$ cat src/rtl/touch_i2c_responder.sv
// I2C target model of a GT911-style touch controller with 16-bit register pointer.
// SCL/SDA are oversampled by clk; all state lives in the clk domain.
module touch_i2c_responder #(
  parameter logic [6:0]  DEV_ADDR    = 7'h5D,
  parameter logic [15:0] INT_PULSE   = 16'd500,
  parameter logic [15:0] STATUS_ADDR = 16'h814E,
  parameter logic [15:0] COORD_ADDR  = 16'h8150
) (
  input  logic        clk,
  input  logic        rst,
  input  logic        scl_in,
  input  logic        sda_in,
  output logic        sda_oe,
  input  logic        touch_valid,
  input  logic [11:0] touch_x,
  input  logic [11:0] touch_y,
  output logic        touch_int,
  output logic        busy
);

  typedef enum logic [3:0] {
    S_IDLE, S_ADDR, S_ADDR_ACK, S_REGH, S_REGL, S_WDATA, S_RDATA, S_MACK, S_IGNORE
  } state_t;

  localparam logic [15:0] COORD_X_HI = COORD_ADDR + 16'd1;
  localparam logic [15:0] COORD_Y_LO = COORD_ADDR + 16'd2;
  localparam logic [15:0] COORD_Y_HI = COORD_ADDR + 16'd3;

  state_t      state_q, state_d;
  logic [2:0]  scl_sync_q, scl_sync_d;
  logic [2:0]  sda_sync_q, sda_sync_d;
  logic [3:0]  bit_cnt_q, bit_cnt_d;
  logic [7:0]  shift_q, shift_d;
  logic [15:0] ptr_q, ptr_d;
  logic        sda_oe_q, sda_oe_d;
  logic        busy_q, busy_d;
  logic [7:0]  status_q, status_d;
  logic [11:0] x_q, x_d, y_q, y_d;
  logic [11:0] shadow_x_q, shadow_x_d, shadow_y_q, shadow_y_d;
  logic        pending_q, pending_d;
  logic [15:0] int_cnt_q, int_cnt_d;

  logic        scl_rise, scl_fall, start_det, stop_det, sda_bit;
  logic        addr_match, status_clr, direct_load, commit;
  logic [7:0]  rd_byte;

  assign scl_sync_d = {scl_sync_q[1:0], scl_in};
  assign sda_sync_d = {sda_sync_q[1:0], sda_in};
  assign scl_rise   = scl_sync_q[1] & ~scl_sync_q[2];
  assign scl_fall   = ~scl_sync_q[1] & scl_sync_q[2];
  assign start_det  = scl_sync_q[1] & scl_sync_q[2] & sda_sync_q[2] & ~sda_sync_q[1];
  assign stop_det   = scl_sync_q[1] & scl_sync_q[2] & ~sda_sync_q[2] & sda_sync_q[1];
  assign sda_bit    = sda_sync_q[1];
  assign addr_match = (shift_q[7:1] == DEV_ADDR);

  assign sda_oe    = sda_oe_q;
  assign busy      = busy_q;
  assign touch_int = (int_cnt_q != 16'd0);

  always_comb begin
    rd_byte = 8'h00;
    if (ptr_q == STATUS_ADDR)     rd_byte = status_q;
    else if (ptr_q == COORD_ADDR) rd_byte = x_q[7:0];
    else if (ptr_q == COORD_X_HI) rd_byte = {4'h0, x_q[11:8]};
    else if (ptr_q == COORD_Y_LO) rd_byte = y_q[7:0];
    else if (ptr_q == COORD_Y_HI) rd_byte = {4'h0, y_q[11:8]};
  end

  always_ff @(posedge clk) begin
    if (rst) begin
      state_q    <= S_IDLE;
      scl_sync_q <= 3'b111;
      sda_sync_q <= 3'b111;
      bit_cnt_q  <= 4'd0;
      shift_q    <= 8'h00;
      ptr_q      <= 16'h0000;
      sda_oe_q   <= 1'b0;
      busy_q     <= 1'b0;
      status_q   <= 8'h00;
      x_q        <= 12'h000;
      y_q        <= 12'h000;
      shadow_x_q <= 12'h000;
      shadow_y_q <= 12'h000;
      pending_q  <= 1'b0;
      int_cnt_q  <= 16'd0;
    end else begin
      state_q    <= state_d;
      scl_sync_q <= scl_sync_d;
      sda_sync_q <= sda_sync_d;
      bit_cnt_q  <= bit_cnt_d;
      shift_q    <= shift_d;
      ptr_q      <= ptr_d;
      sda_oe_q   <= sda_oe_d;
      busy_q     <= busy_d;
      status_q   <= status_d;
      x_q        <= x_d;
      y_q        <= y_d;
      shadow_x_q <= shadow_x_d;
      shadow_y_q <= shadow_y_d;
      pending_q  <= pending_d;
      int_cnt_q  <= int_cnt_d;
    end
  end

  always_comb begin
    state_d = state_q;
    if (start_det) begin
      state_d = S_ADDR;
    end else if (stop_det) begin
      state_d = S_IDLE;
    end else begin
      case (state_q)
        S_ADDR:     if (scl_fall && bit_cnt_q == 4'd8) state_d = addr_match ? S_ADDR_ACK : S_IGNORE;
        S_ADDR_ACK: if (scl_fall && bit_cnt_q == 4'd9) state_d = shift_q[0] ? S_RDATA : S_REGH;
        S_REGH:     if (scl_fall && bit_cnt_q == 4'd9) state_d = S_REGL;
        S_REGL:     if (scl_fall && bit_cnt_q == 4'd9) state_d = S_WDATA;
        S_RDATA:    if (scl_fall && bit_cnt_q == 4'd8) state_d = S_MACK;
        S_MACK: begin
          if (scl_rise && bit_cnt_q == 4'd8 && sda_bit) state_d = S_IGNORE;
          else if (scl_fall && bit_cnt_q == 4'd9)       state_d = S_RDATA;
        end
        default: state_d = state_q;
      endcase
    end
  end

  always_comb begin
    bit_cnt_d  = bit_cnt_q;
    shift_d    = shift_q;
    ptr_d      = ptr_q;
    sda_oe_d   = sda_oe_q;
    busy_d     = busy_q;
    status_d   = status_q;
    x_d        = x_q;
    y_d        = y_q;
    shadow_x_d = shadow_x_q;
    shadow_y_d = shadow_y_q;
    pending_d  = pending_q;
    int_cnt_d  = (int_cnt_q != 16'd0) ? int_cnt_q - 16'd1 : 16'd0;
    status_clr = 1'b0;

    if (start_det || stop_det) begin
      bit_cnt_d = 4'd0;
      sda_oe_d  = 1'b0;
      if (stop_det) busy_d = 1'b0;
    end else begin
      case (state_q)
        S_ADDR, S_REGH, S_REGL, S_WDATA: begin
          if (scl_rise) begin
            if (bit_cnt_q < 4'd8) begin
              shift_d   = {shift_q[6:0], sda_bit};
              bit_cnt_d = bit_cnt_q + 4'd1;
            end else if (bit_cnt_q == 4'd8) begin
              bit_cnt_d = 4'd9;
            end
          end
          if (scl_fall && bit_cnt_q == 4'd8) begin
            if (state_q == S_ADDR) begin
              sda_oe_d = addr_match;
              busy_d   = addr_match;
            end else begin
              sda_oe_d = 1'b1;
              case (state_q)
                S_REGH:  ptr_d[15:8] = shift_q;
                S_REGL:  ptr_d[7:0]  = shift_q;
                default: begin
                  status_clr = (ptr_q == STATUS_ADDR);
                  ptr_d      = ptr_q + 16'd1;
                end
              endcase
            end
          end else if (scl_fall && bit_cnt_q == 4'd9) begin
            sda_oe_d  = 1'b0;
            bit_cnt_d = 4'd0;
          end
        end
        S_ADDR_ACK: begin
          if (scl_rise) bit_cnt_d = 4'd9;
          if (scl_fall && bit_cnt_q == 4'd9) begin
            bit_cnt_d = 4'd0;
            shift_d   = rd_byte;
            sda_oe_d  = shift_q[0] & ~rd_byte[7];
          end
        end
        S_RDATA: begin
          if (scl_rise) bit_cnt_d = bit_cnt_q + 4'd1;
          if (scl_fall && bit_cnt_q == 4'd8) begin
            sda_oe_d = 1'b0;
          end else if (scl_fall && bit_cnt_q != 4'd0) begin
            shift_d  = {shift_q[6:0], 1'b0};
            sda_oe_d = ~shift_q[6];
          end
        end
        S_MACK: begin
          // Master ACK advances the pointer before the next byte is fetched.
          if (scl_rise && bit_cnt_q == 4'd8 && !sda_bit) begin
            ptr_d     = ptr_q + 16'd1;
            bit_cnt_d = 4'd9;
          end
          if (scl_fall && bit_cnt_q == 4'd9) begin
            bit_cnt_d = 4'd0;
            shift_d   = rd_byte;
            sda_oe_d  = ~rd_byte[7];
          end
        end
        default: sda_oe_d = 1'b0;
      endcase
    end

    // A touch arriving on the STOP cycle goes straight to the live registers.
    direct_load = touch_valid & (~busy_q | stop_det);
    commit      = stop_det & pending_q & ~touch_valid;
    if (status_clr) status_d = 8'h00;
    if (direct_load) begin
      x_d       = touch_x;
      y_d       = touch_y;
      status_d  = 8'h81;
      int_cnt_d = INT_PULSE;
      pending_d = 1'b0;
    end else if (touch_valid) begin
      shadow_x_d = touch_x;
      shadow_y_d = touch_y;
      pending_d  = 1'b1;
    end else if (commit) begin
      x_d       = shadow_x_q;
      y_d       = shadow_y_q;
      status_d  = 8'h81;
      int_cnt_d = INT_PULSE;
      pending_d = 1'b0;
    end
  end

endmodule
$ cat config.mk
export PLATFORM = asap7
export DESIGN_NAME = touch_i2c_responder
export DESIGN_NICKNAME = d
export VERILOG_FILES = /design/src/rtl/touch_i2c_responder.sv
export SDC_FILE = /design/constraint.sdc
export NUM_CORES = 1
export LEC_CHECK = 0
export ABC_AREA = 0
export BUFFER_PORTS_ARGS = -buffer_cell BUFx2_ASAP7_75t_R
export CORE_ASPECT_RATIO = 1.75
export CORE_MARGIN = 2.5
export CORE_UTILIZATION = 45
export CORNER = BC
export DETAILED_ROUTE_END_ITERATION = 10
export PLACE_DENSITY = 0.71
export SYNTH_ARGS = -nofsm -noshare
export SYNTH_HDL_FRONTEND = slang
export SYNTH_SLANG_ARGS = --single-unit
$ cat constraint.sdc
# times in ps, capacitances in fF
create_clock -name clk -period 670 [get_ports clk]
set_clock_uncertainty 15 [all_clocks]
set_input_delay 33.5 -clock clk [delete_from_list [all_inputs] [get_ports clk]]
set_output_delay 33.5 -clock clk [all_outputs]
set_load 0.5 [all_outputs]
# After elaboration in Yosys (flattened, before gate mapping)
# Index checks and enable logic that the tools add are counted.
[totals]
reg_bits = 113
word_cells = 200
[classes]
n_addsub = 3
order_cmp = 1
n_eq_ne = 45
n_mux = 74
bitwise = 22
reduce_logical = 36
[op_table]
columns = ["cell", "n"]
rows = [
  ["2-to-1 mux 8 bit", 13],
  ["2-to-1 mux 16 bit", 6],
  ["equality test 16 bit (second input constant)", 5],
  ["2-to-1 mux 4 bit", 19],
  ["2-to-1 mux 12 bit", 6],
  ["inequality test 2 bit (second input constant)", 16],
  ["case mux 16 bit (2 select lines)", 1],
  ["case mux 8 bit (2 select lines)", 2],
  ["case mux 4 bit (6 select lines)", 1],
  ["case mux 8 bit (3 select lines)", 1],
  ["2-to-1 mux 1 bit", 21],
  ["AND reduction 7 bit", 3],
  ["adder 16 x 1 -> 16 bit (second input constant)", 1],
  ["equality test 4 x 3 -> 1 bit (second input constant)", 4],
  ["inequality test 4 bit (second input constant)", 4],
  ["case mux 4 bit (4 select lines)", 1],
  ["nonzero test 16 bit", 1],
  ["subtractor 16 x 1 -> 16 bit (second input constant)", 1],
  ["inequality test 3 bit (second input constant)", 5],
  ["AND reduction 4 bit", 3],
  ["AND reduction 6 bit", 2],
  ["nonzero test 2 bit", 6],
  ["bitwise AND 1 bit", 11],
  ["NOT 1 bit", 10],
  ["24 further kinds", 38],
]

# Logic depth before layout (Yosys ltp)
# Gate-level depths: netlist of the first run.
[logic_depth]
ltp_word = 11
ltp_mapped = 8
depth_no_buf = 6

# Worst setup path before layout of the first run
# OpenSTA, ideal clock, no wires.
[synth_timing]
path_type = "reg2reg"
start = "register int_cnt_q[0]"
end = "register int_cnt_q[10]"
setup_ps = 6.1
arrival_ps = 225.1
t_required_ps = 648.9
setup_slack_ps = 423.8
stages_incl_launch_ff = 9
path_buffers = 2
cell_sequence = "DFFHQNx1 -> AND4x1 -> BUFx3 -> AND3x4 -> AND5x2 -> AND4x1 -> BUFx6f -> NOR3x2 -> AND2x4"
[synth_between]
elab_chain_len = 4
[synth_rtl]
columns = ["item", "line", "text"]
rows = [
  ["from (decl)", "41", "logic [15:0] int_cnt_q, int_cnt_d;"],
  ["from (signal assigned)", "101", "int_cnt_q <= int_cnt_d;"],
  ["subtractor 16 x 1 -> 16 bit or nonzero test 16 bit (tied branches)", "139", "int_cnt_d = (int_cnt_q != 16'd0) ? int_cnt_q - 16'd1 : 16'd0;"],
  ["2-to-1 mux 16 bit (*)", "139", ""],
  ["2-to-1 mux 16 bit", "224", "end else if (commit) begin"],
  ["2-to-1 mux 16 bit (*)", "220", "end else if (touch_valid) begin"],
]
# Every way passes the cells marked *; elsewhere a longest branch is shown, timed or not.
# A chain may end at the register's enable or synchronous reset.

# Worst setup path in the final report of the first run
[layout_timing]
start = "register scl_sync_q[2]"
end = "register status_q[2]"
[layout_between]
elab_chain_len = 8
[layout_rtl]
columns = ["item", "line", "text"]
rows = [
  ["from (decl)", "30", "logic [2:0] scl_sync_q, scl_sync_d;"],
  ["from (signal assigned)", "88", "scl_sync_q <= scl_sync_d;"],
  ["bitwise AND 1 bit, on equally long branches", "50, 51, 52", ""],
  ["logical AND 1 bit (tied with other cells)", "157", "if (scl_fall && bit_cnt_q == 4'd8) begin"],
  ["2-to-1 mux 1 bit (tied with other cells)", "157", ""],
  ["2-to-1 mux 1 bit or logical OR 1 bit (tied branches)", "147, 142", ""],
  ["2-to-1 mux 1 bit", "142", "if (start_det || stop_det) begin"],
  ["2-to-1 mux 8 bit", "213", "if (status_clr) status_d = 8'h00;"],
  ["2-to-1 mux 8 bit", "224", ""],
  ["2-to-1 mux 8 bit", "220", ""],
  ["to (signal assigned)", "95", "status_q <= status_d;"],
  ["to (decl)", "37", "logic [7:0] status_q, status_d;"],
]
# Several ways; a longest one is shown, not always the timed one.

==> results of run 1 <==
-- area by class of cell --
cell class | count | area [um2] | area share (%)
Timing Repair Buffer | 100 | 7.35 | 6.85
Inverter | 66 | 2.89 | 2.69
Clock inverter | 3 | 0.248 | 0.231
Sequential cell | 113 | 33.0 | 30.7
Multi-Input combinational cell | 505 | 53.6 | 50.0
Tap cell | 140 | 4.08 | 3.81
Clock buffer | 26 | 6.05 | 5.64
-- cells by family (layout without fill, tap and decap cells) --
group / after synthesis / count (layout) / synth area share, %
AND/OR/NAND/NOR: 266 / 266 / 27.5
AO/OA/AOI/OAI: 228 / 228 / 27.7
buffers and inverters: 121 / 195 / 7.97
flip-flops: 113 / 113 / 35.0
XOR/XNOR: 11 / 11 / 1.88
-- tightest hold or removal path: cells and delay by family --
| kind | cells | cell delay [ps] |
|---|---|---|
| AO/OA/AOI/OAI | 1 | 21 |
| buffers and inverters | 3 | 36 |
-- cell usage in the layout, fill, tap and decap left out, types with 4 or more instances in the layout --
| cell type | n |
|---|---|
| DFFHQNx1 | 113 |
| BUFx2 | 96 |
| OA211x2 | 68 |
| INVx1 | 66 |
| NAND2x1 | 66 |
| NOR2x1 | 52 |
| OA21x2 | 52 |
| AND3x1 | 38 |
| AO21x1 | 35 |
| OR3x1 | 21 |
| AND2x2 | 17 |
| AO32x1 | 17 |
| AND4x1 | 16 |
| BUFx10 | 16 |
| OAI21x1 | 15 |
| OR4x1 | 13 |
| AOI21x1 | 11 |
| AO221x1 | 11 |
| OR2x2 | 9 |
| XOR2x2 | 6 |
| AND2x4 | 6 |
| AOI211x1 | 6 |
| XNOR2x2 | 5 |
| AND5x1 | 5 |
| NAND3x1 | 5 |
| OR3x4 | 5 |
| BUFx24 | 4 |
| BUFx3 | 4 |
-- metal layers --
| layer | vias up | wire [um] | GRT usage, % |
|---|---|---|---|
| M1 | 2764 | - | - |
| M2 | 3840 | 646 | 11.4 |
| M4 | 37 | 142 | 1.78 |
| M5 | 0 | 49 | 1.86 |
| M3 | 345 | 1140 | 14.6 |
| M7 | - | 0 | 0 |
| M6 | 0 | 0 | 0 |
-- worst paths after layout --
kind,start,endpoint,cells after the start
hold / removal,touch_x[8],shadow_x_q[8],4
hold reg to reg,scl_sync_q[0],scl_sync_q[1],1
setup / recovery,scl_sync_q[2],status_q[2],6
setup reg to reg,scl_sync_q[2],status_q[2],6
-- registers in the layout (all words and copies together), names as in the netlist, 3 cells and up --
name        flops
bit_cnt_q       4
int_cnt_q      16
ptr_q          16
scl_sync_q      3
sda_sync_q      3
shadow_x_q     12
shadow_y_q     12
shift_q         8
state_q         4
status_q        8
x_q            12
y_q            12
-- through the flow --
stage               worst slack (ps)  power (mW)  cells
CTS                              277       0.715    951
finish                           262       0.713    953
detailed placement               274       0.339    859
floorplan                        424       0.332    739
global placement                 284       0.338    859
global route                     258       0.728    953
-- power by group through the flow --
stage                     logic [mW]  registers (mW)  clock network (mW)
after global placement        0.0617           0.277                   0
after global routing          0.0733           0.270               0.384
after CTS                     0.0699           0.270               0.375
after floorplan               0.0571           0.275                   0
final                         0.0707           0.270               0.373
after detailed placement      0.0627           0.277                   0
-- repair_timing --
item,4_1_cts,5_1_grt
endpoints found under the setup margin,0,0
hold buffers,63,2
setup buffers,0,0
hold endpoints to repair,51,2
==> flow_summary.yaml, run 1 <==
power_and_ir_drop:
  p_sw_share_pct: 21.5
  power_switching_mw: 0.153
  clockPowerShare_pct: 52.3
  ir_drop_uv: 2230
  p_comb_share_pct: 9.9
  power_frac_seq_pct: 37.8
  pwr_density_cell_mw_per_mm2: 6650
  internal_power_mw: 0.560
  cellLeakagePower_nw: 69.8
clock_tree:
  clock-sinks: 113
  clk_latency_ps: 62
  cts-root-buf: "BUFx4"
  numCtsBuffers: 17
  path_clk_slew_ps: 11
  cts_repair_resize_count: 0
  clockBufferDepth: 2
  cts_tree: "built"
  h-tree-depth: 4
global_route:
  grt_pass1_wl_mm: 3.17
  grt_max_degree: 68
  grt_usage_pct: 6.20
  grt_overflow: 0
  grt_pass1_vias: 6654
sta:
  holdWs_ps: 3.14
  finalSetupViolCount: 0
  period_minus_slack_ps: 408
  fin_crit_sh_pct: 61.0
  hold_viol: 0
  rsz0062_at_grt: "no"
  worst_pin_slew_ps: 228
  max_slew_margin_pct: 28.8
  clock.fmax_mhz: 2450
  drv_slew: 0
  finalSetupTns_ps: 0
cells_and_area:
  utilization_pct: 52.3
  n_antenna_cell: 0
  area_growth_pct: 14.0
  drive_gt1_share_pct: 38.0
  nNetsFinal: 832
  fin_area_um2: 107
  filler_cell_count: 995
job:
  max-cap-violations: 0
route:
  drc: 0
  drt_iter0_markers: 236
  vias: 6986
  wire_per_inst_um: 2.07
  drtPass1Iterations: 4
  via_per_inst: 7.33
  drt.antenna.violating_nets: 0
  routed_wl_mm: 1.98
synth:
  synth_top_area_share_pct: 35.0
  synth.most_common_cell: "DFFHQNx1"
  postSynthCellCount: 739
  synth_nets: 768
  yosys-top-cells-area: "DFFHQNx1, OA211x2, NAND2x1"
  yosysSeqAreaShare_pct: 35.0
  netlist_top_cells_count: "DFFHQNx1, OA211x2, INVx1, NAND2x1"
  synth_top_area_cell: "DFFHQNx1"
  async_flop_share_pct: 0
  yosysWarnings: 1
  synth_ff_type: "DFFHQNx1"
  syn_area_um2: 94.1
  ys_ff_latch: 113
  synth_cell_types: 42
  synth_area_per_cell_um2: 0.127
worst_setup_path:
  crit_slowest_cell: "NAND2x1"
  crit_buf_inv: 1
  crit_required_ps: 711
  crit_arrival_ps: 449
  cpPeakStageDelay_ps: 92
  crit_family: "simple AND/OR/NAND/NOR gates"
  rrSetupSlack_ps: 262
  path_cells: "OR4x1, AO21x2, NAND2x1, BUFx3, OR3x1, NOR2x1"
  worst-setup-path-type: "reg2reg"
  path_max_fanout: 67
  end_kind: "flop"
  cp-start-kind: "flop"
placed_design:
  dpl_cell_area_um2: 96.2
  globalplace.congestion: 0.577
  hpwl_mm: 1.40
  numPortBuffers: 31
floorplan:
  core_area_um2: 205
  die-area_um2: 384
  die_width_um: 15.9
  row_count: 70
  dieHeight_um: 24.1
  io_pins: 32
  start_util_pct: 45.9
worst_hold_path:
  hp-class: "in2reg"
outcome:
  outcome: "finished clean"
No activity file was read; power rests on OpenSTA's default activity.
==> run 2, diff against run 1 <==
==> constraint.sdc (replaced) <==
# times in ps, capacitances in fF
create_clock -name clk -period 420 [get_ports clk]
set_clock_uncertainty 15 [all_clocks]
set_input_delay 21 -clock clk [delete_from_list [all_inputs] [get_ports clk]]
set_output_delay 21 -clock clk [all_outputs]
set_load 0.5 [all_outputs]
==> run 2 against run 1 <==
  * The run now ends with negative hold slack unresolved
  * Worst setup slack worse by 170 ps
  * Clock power grew 69%
  * Routed wire length increased by 0.76%
==> flow_summary.yaml, run 2 (synthesis gave the netlist of run 1 again) <==
sta:
  period_minus_slack_ps: 332
  rsz0062_at_grt: "no"
  worst_pin_slew_ps: 166
  finalSetupTns_ps: 0
  holdWs_ps: -3.29
  max_slew_margin_pct: 48.0
  hold_viol: 1
  drv_slew: 0
  finalSetupViolCount: 0
  fin_crit_sh_pct: 79.0
  clock.fmax_mhz: 3010
worst_setup_path:
  crit_slowest_cell: "DFFHQNx1"
  crit_required_ps: 384
  cp-start-kind: "flop"
  crit_buf_inv: 2
  crit_arrival_ps: 296
  crit_family: "simple AND/OR/NAND/NOR gates"
  path_cells: "AND4x1, AND3x4, AND5x2, AND4x1, INVx1, BUFx2"
  cpMostUsedCell: "AND4x1"
  worst-setup-path-type: "reg2out"
  cpPeakStageDelay_ps: 48
  end_kind: "output pin"
  path_max_fanout: 8
clock_tree:
  clk_latency_ps: 62
  cts_tree: "built"
  cts_setup_buffers: 0
  path_clk_slew_ps: 11
  cts_hold_buf: 97
  h-tree-depth: 4
  cts_repair_resize_count: 0
  clockBufferDepth: 2
  clock-sinks: 113
  cts-root-buf: "BUFx4"
  numCtsBuffers: 17
floorplan:
  io_pins: 32
  die_width_um: 15.9
  dieHeight_um: 24.1
  core_area_um2: 205
  start_util_pct: 45.9
  row_count: 70
  die-area_um2: 384
global_route:
  grt_max_degree: 67
  grt_usage_pct: 6.28
  grt_pass1_vias: 6818
  grt_overflow: 0
  grt_pass1_wl_mm: 3.21
placed_design:
  hpwl_mm: 1.42
  numPortBuffers: 31
  post-place-cells: 859
  globalplace.congestion: 0.582
power_and_ir_drop:
  ir_drop_uv: 4040
  internal_power_mw: 0.928
  cellLeakagePower_nw: 72.4
  clockPowerShare_pct: 53.5
  power_frac_seq_pct: 36.6
  p_sw_share_pct: 21.0
  power_switching_mw: 0.247
  pwr_density_cell_mw_per_mm2: 10700
  p_comb_share_pct: 9.9
route:
  wl_m4_um: 166
  wl_m2_um: 638
  drc: 0
  top_layer: "M5"
  routed_wl_mm: 1.99
  wire_per_inst_um: 2.01
  drtPass1Iterations: 4
  via_per_inst: 7.33
  routed-wl-m3_mm: 1.13
  drt.antenna.violating_nets: 0
  drt_iter0_markers: 180
  vias: 7252
cells_and_area:
  mostFrequentLayoutCell: "BUFx2"
  drive_gt1_share_pct: 40.7
  nNetsFinal: 866
  n_antenna_cell: 0
  layout_common_cells: "BUFx2, DFFHQNx1, OA211x2, INVx1, NAND2x1"
  area_growth_pct: 17.2
  fin_cells: 990
  reg_top3: "int_cnt_q x16, ptr_q x16"
outcome:
  violations: "negative hold slack"
  outcome: "finished, violations left"
job:
  max-cap-violations: 0
worst_hold_path:
  hp-class: "in2reg"
-- run 2: changes by cell type in the layout (fill, tap and decap cells not counted) --
cell,before,now
BUFx4f,2,5
BUFx12,3,4
BUFx2,96,131
BUFx3,4,2
INVx3,2,1
BUFx6f,0,2
INVx5,1,0
-- run 2: per-stage QoR --
stage	setup slack, ps	instance area, um2	power (mW)	util (%)	hold slack, ps
5_1_grt	75.4	110	1.20	53.8	0.0772
3_5_place_dp	101	96.3	0.541	46.9	16.6
2_1_floorplan	174	94.1	0.529	-	10.6
3_3_place_gp	108	96.3	0.540	46.9	17.0
6_report	88.3	110	1.17	53.8	-3.29
4_1_cts	85.2	110	1.18	53.7	0.0357
-- run 2: area by class of cell --
cell class	count	area, um2
clock buffer	31	6.71
fill	962	94.9
multi-input combinational	505	53.6
inverter	66	2.89
sequential	113	33.0
clock inverter	1	0.0729
tap	140	4.08
timing repair buffer	134	9.94
-- run 2: worst paths after layout --
check,end,slack (ps),start,cells past startpoint
setup reg to reg,int_cnt_q[10],94,scl_sync_q[2],5
setup / recovery,touch_int,88,int_cnt_q[0],6
hold / removal,state_q[0],-3,rst,3
hold reg to reg,sda_sync_q[1],17,sda_sync_q[0],1
-- run 2: power groups by stage --
stage          combinational (mW)  clock (mW)  sequential (mW)
2_1_floorplan              0.0911           0            0.438
3_3_place_gp               0.0983           0            0.441
3_5_place_dp               0.0996           0            0.442
4_1_cts                     0.115       0.632            0.430
5_1_grt                     0.120       0.647            0.430
6_report                    0.116       0.629            0.430
-- run 2: routing by layer --
layer / GRT usage, % / vias to the layer above
M2: 11.4 / 3951
M4: 1.92 / 51
M1: - / 2835
M7: 0 / -
M6: 0 / 0
M3: 14.7 / 415
M5: 1.92 / 0
-- run 2: worst reg2reg max path: cells and delay by family, from the launching register on --
kind             cells  stage delay (ps)
AND/OR/NAND/NOR      5              249
flip-flops           1               57
==> run 3, diff against run 2 <==
--- a/config.mk
+++ b/config.mk
@@ -12,7 +12,7 @@
 export CORE_UTILIZATION = 45
 export CORNER = BC
 export DETAILED_ROUTE_END_ITERATION = 10
-export PLACE_DENSITY = 0.71
+export PLACE_DENSITY = 0.73
 export SYNTH_ARGS = -nofsm -noshare
 export SYNTH_HDL_FRONTEND = slang
 export SYNTH_SLANG_ARGS = --single-unit
==> constraint.sdc (replaced) <==
# times in ps, capacitances in fF
create_clock -name clk -period 295 [get_ports clk]
set_clock_uncertainty 15 [all_clocks]
set_input_delay 14.75 -clock clk [delete_from_list [all_inputs] [get_ports clk]]
set_output_delay 14.75 -clock clk [all_outputs]
set_load 0.5 [all_outputs]
==> run 3 against run 2 <==
  * The run now ends clean
  * Die area unchanged
  * Hold slack improved by 8.5 ps
  * Critical path depth unchanged
  * Combinational power increased by 52%
  * Via count decreased by 1.2%
  * Sequential cell count unchanged
  * Final cell count increased by 4.0%
  * Highest routed layer unchanged
==> flow_summary.yaml, run 3 (synthesis gave the netlist of run 1 again) <==
outcome:
  outcome: "finished clean"
global_route:
  grt_pass1_vias: 6743
  grt_usage_pct: 6.41
  grt_overflow: 0
  grt_pass1_wl_mm: 3.24
  grt_max_degree: 54
floorplan:
  start_util_pct: 45.9
  row_count: 70
  io_pins: 32
  die-area_um2: 384
  core_area_um2: 205
  dieHeight_um: 24.1
  die_width_um: 15.9
worst_setup_path:
  path_max_fanout: 5
  worst-setup-path-type: "reg2out"
  cp-start-kind: "flop"
  crit_required_ps: 265
  startpoint: "int_cnt_q[4]"
  end_kind: "output pin"
  crit_arrival_ps: 250
  r2r_start: "scl_sync_q[2]"
cells_and_area:
  nNetsFinal: 906
  multi_input_area_um2: 53.7
  filler_cell_count: 1004
  mostFrequentLayoutCell: "BUFx2"
  area_growth_pct: 19.7
  utilization_pct: 54.9
  reg_top3: "int_cnt_q x16, ptr_q x16"
  drive_gt1_share_pct: 43.6
  regArea_um2: 33.0
  layout_common_cells: "BUFx2, DFFHQNx1, OA211x2, INVx1, NAND2x1"
  n_antenna_cell: 0
placed_design:
  globalplace.congestion: 0.590
  hpwl_mm: 1.41
  numPortBuffers: 31
job:
  max-cap-violations: 0
route:
  drt_iter0_markers: 153
  via_per_inst: 6.96
  wire_per_inst_um: 1.96
  routed_wl_mm: 2.02
  drc: 0
  drt.antenna.violating_nets: 0
  vias: 7165
  drtPass1Iterations: 4
power_and_ir_drop:
  clockPowerShare_pct: 49.0
  internal_power_mw: 1.17
  ir_drop_uv: 6080
  pwr_density_cell_mw_per_mm2: 13700
  power_frac_seq_pct: 39.6
  power_switching_mw: 0.373
  p_comb_share_pct: 11.4
  cellLeakagePower_nw: 75.1
  p_sw_share_pct: 24.3
sta:
  finalSetupViolCount: 0
  clock.fmax_mhz: 3570
  finalSetupTns_ps: 0
  rsz0062_at_grt: "no"
  period_minus_slack_ps: 280
  max_slew_margin_pct: 69.2
  drv_slew: 0
  worst_pin_slew_ps: 98.7
  fin_crit_sh_pct: 94.9
  hold_viol: 0
clock_tree:
  cts-root-buf: "BUFx4"
  clock-sinks: 113
  cts_tree: "built"
  clockBufferDepth: 2
  clk_latency_ps: 62
  numCtsBuffers: 17
  path_clk_slew_ps: 11
  h-tree-depth: 4
worst_hold_path:
  hp-class: "in2reg"
  min_from: "rst"
-- run 3: area by class of cell --
class	instances	area share, %
repair buffers	174	11.9
clock buffers	23	4.29
multi-input cells	505	47.7
inverters	66	2.56
clock inverters	9	0.686
flip-flops and latches	113	29.3
well taps	140	3.63
-- run 3: repair_timing --
action,CTS,global route
gates resized for setup,2,0
hold buffers,114,0
setup buffers,1,0
endpoints found under the setup margin,1,0
hold endpoints to repair,76,0
-- run 3: power groups by stage --
stage          Combinational, mW  Sequential [mW]  Clock [mW]
3_3_place_gp               0.147            0.627           0
2_1_floorplan              0.130            0.624           0
3_5_place_dp               0.147            0.627           0
5_1_grt                    0.182            0.610       0.777
4_1_cts                    0.174            0.610       0.756
6_report                   0.176            0.610       0.754
-- run 3: final timing paths --
check,endpoint,slack (ps),cells after the start
setup / recovery,touch_int,15,6
hold / removal,state_q[0],5,5
setup reg to reg,shadow_y_q[11],25,7
hold reg to reg,scl_sync_q[1],14,1
-- run 3: metrics by stage --
stage                     total power, mW  worst slack [ps]  instance area [um2]  instances  hold WS [ps]
after CTS                            1.54              12.2                  113       1030          4.25
after global routing                 1.57              6.25                  113       1030          4.16
after global placement              0.773              32.7                 98.6        883          15.6
final                                1.54              15.0                  113       1030          5.26
after floorplan                     0.754              48.8                 94.1        739          4.30
after detailed placement            0.774              30.4                 98.6        883          15.9
-- run 3: routing by layer --
metal / routed length, um / up-vias / track usage, %
M1: - / 2915 / -
M2: 668 / 3931 / 11.6
M3: 1170 / 284 / 15.0
M4: 131 / 35 / 2.08
M5: 53 / 0 / 1.92
M6: 0 / 0 / 0
M7: 0 / - / 0
-- run 3: critical path, stage by stage, from the launching register on --
cell	delay (ps)
DFFHQNx2	48
AND4x1	31
AND3x4	25
AND5x2	35
AND4x2	29
INVx1	6
BUFx2	13
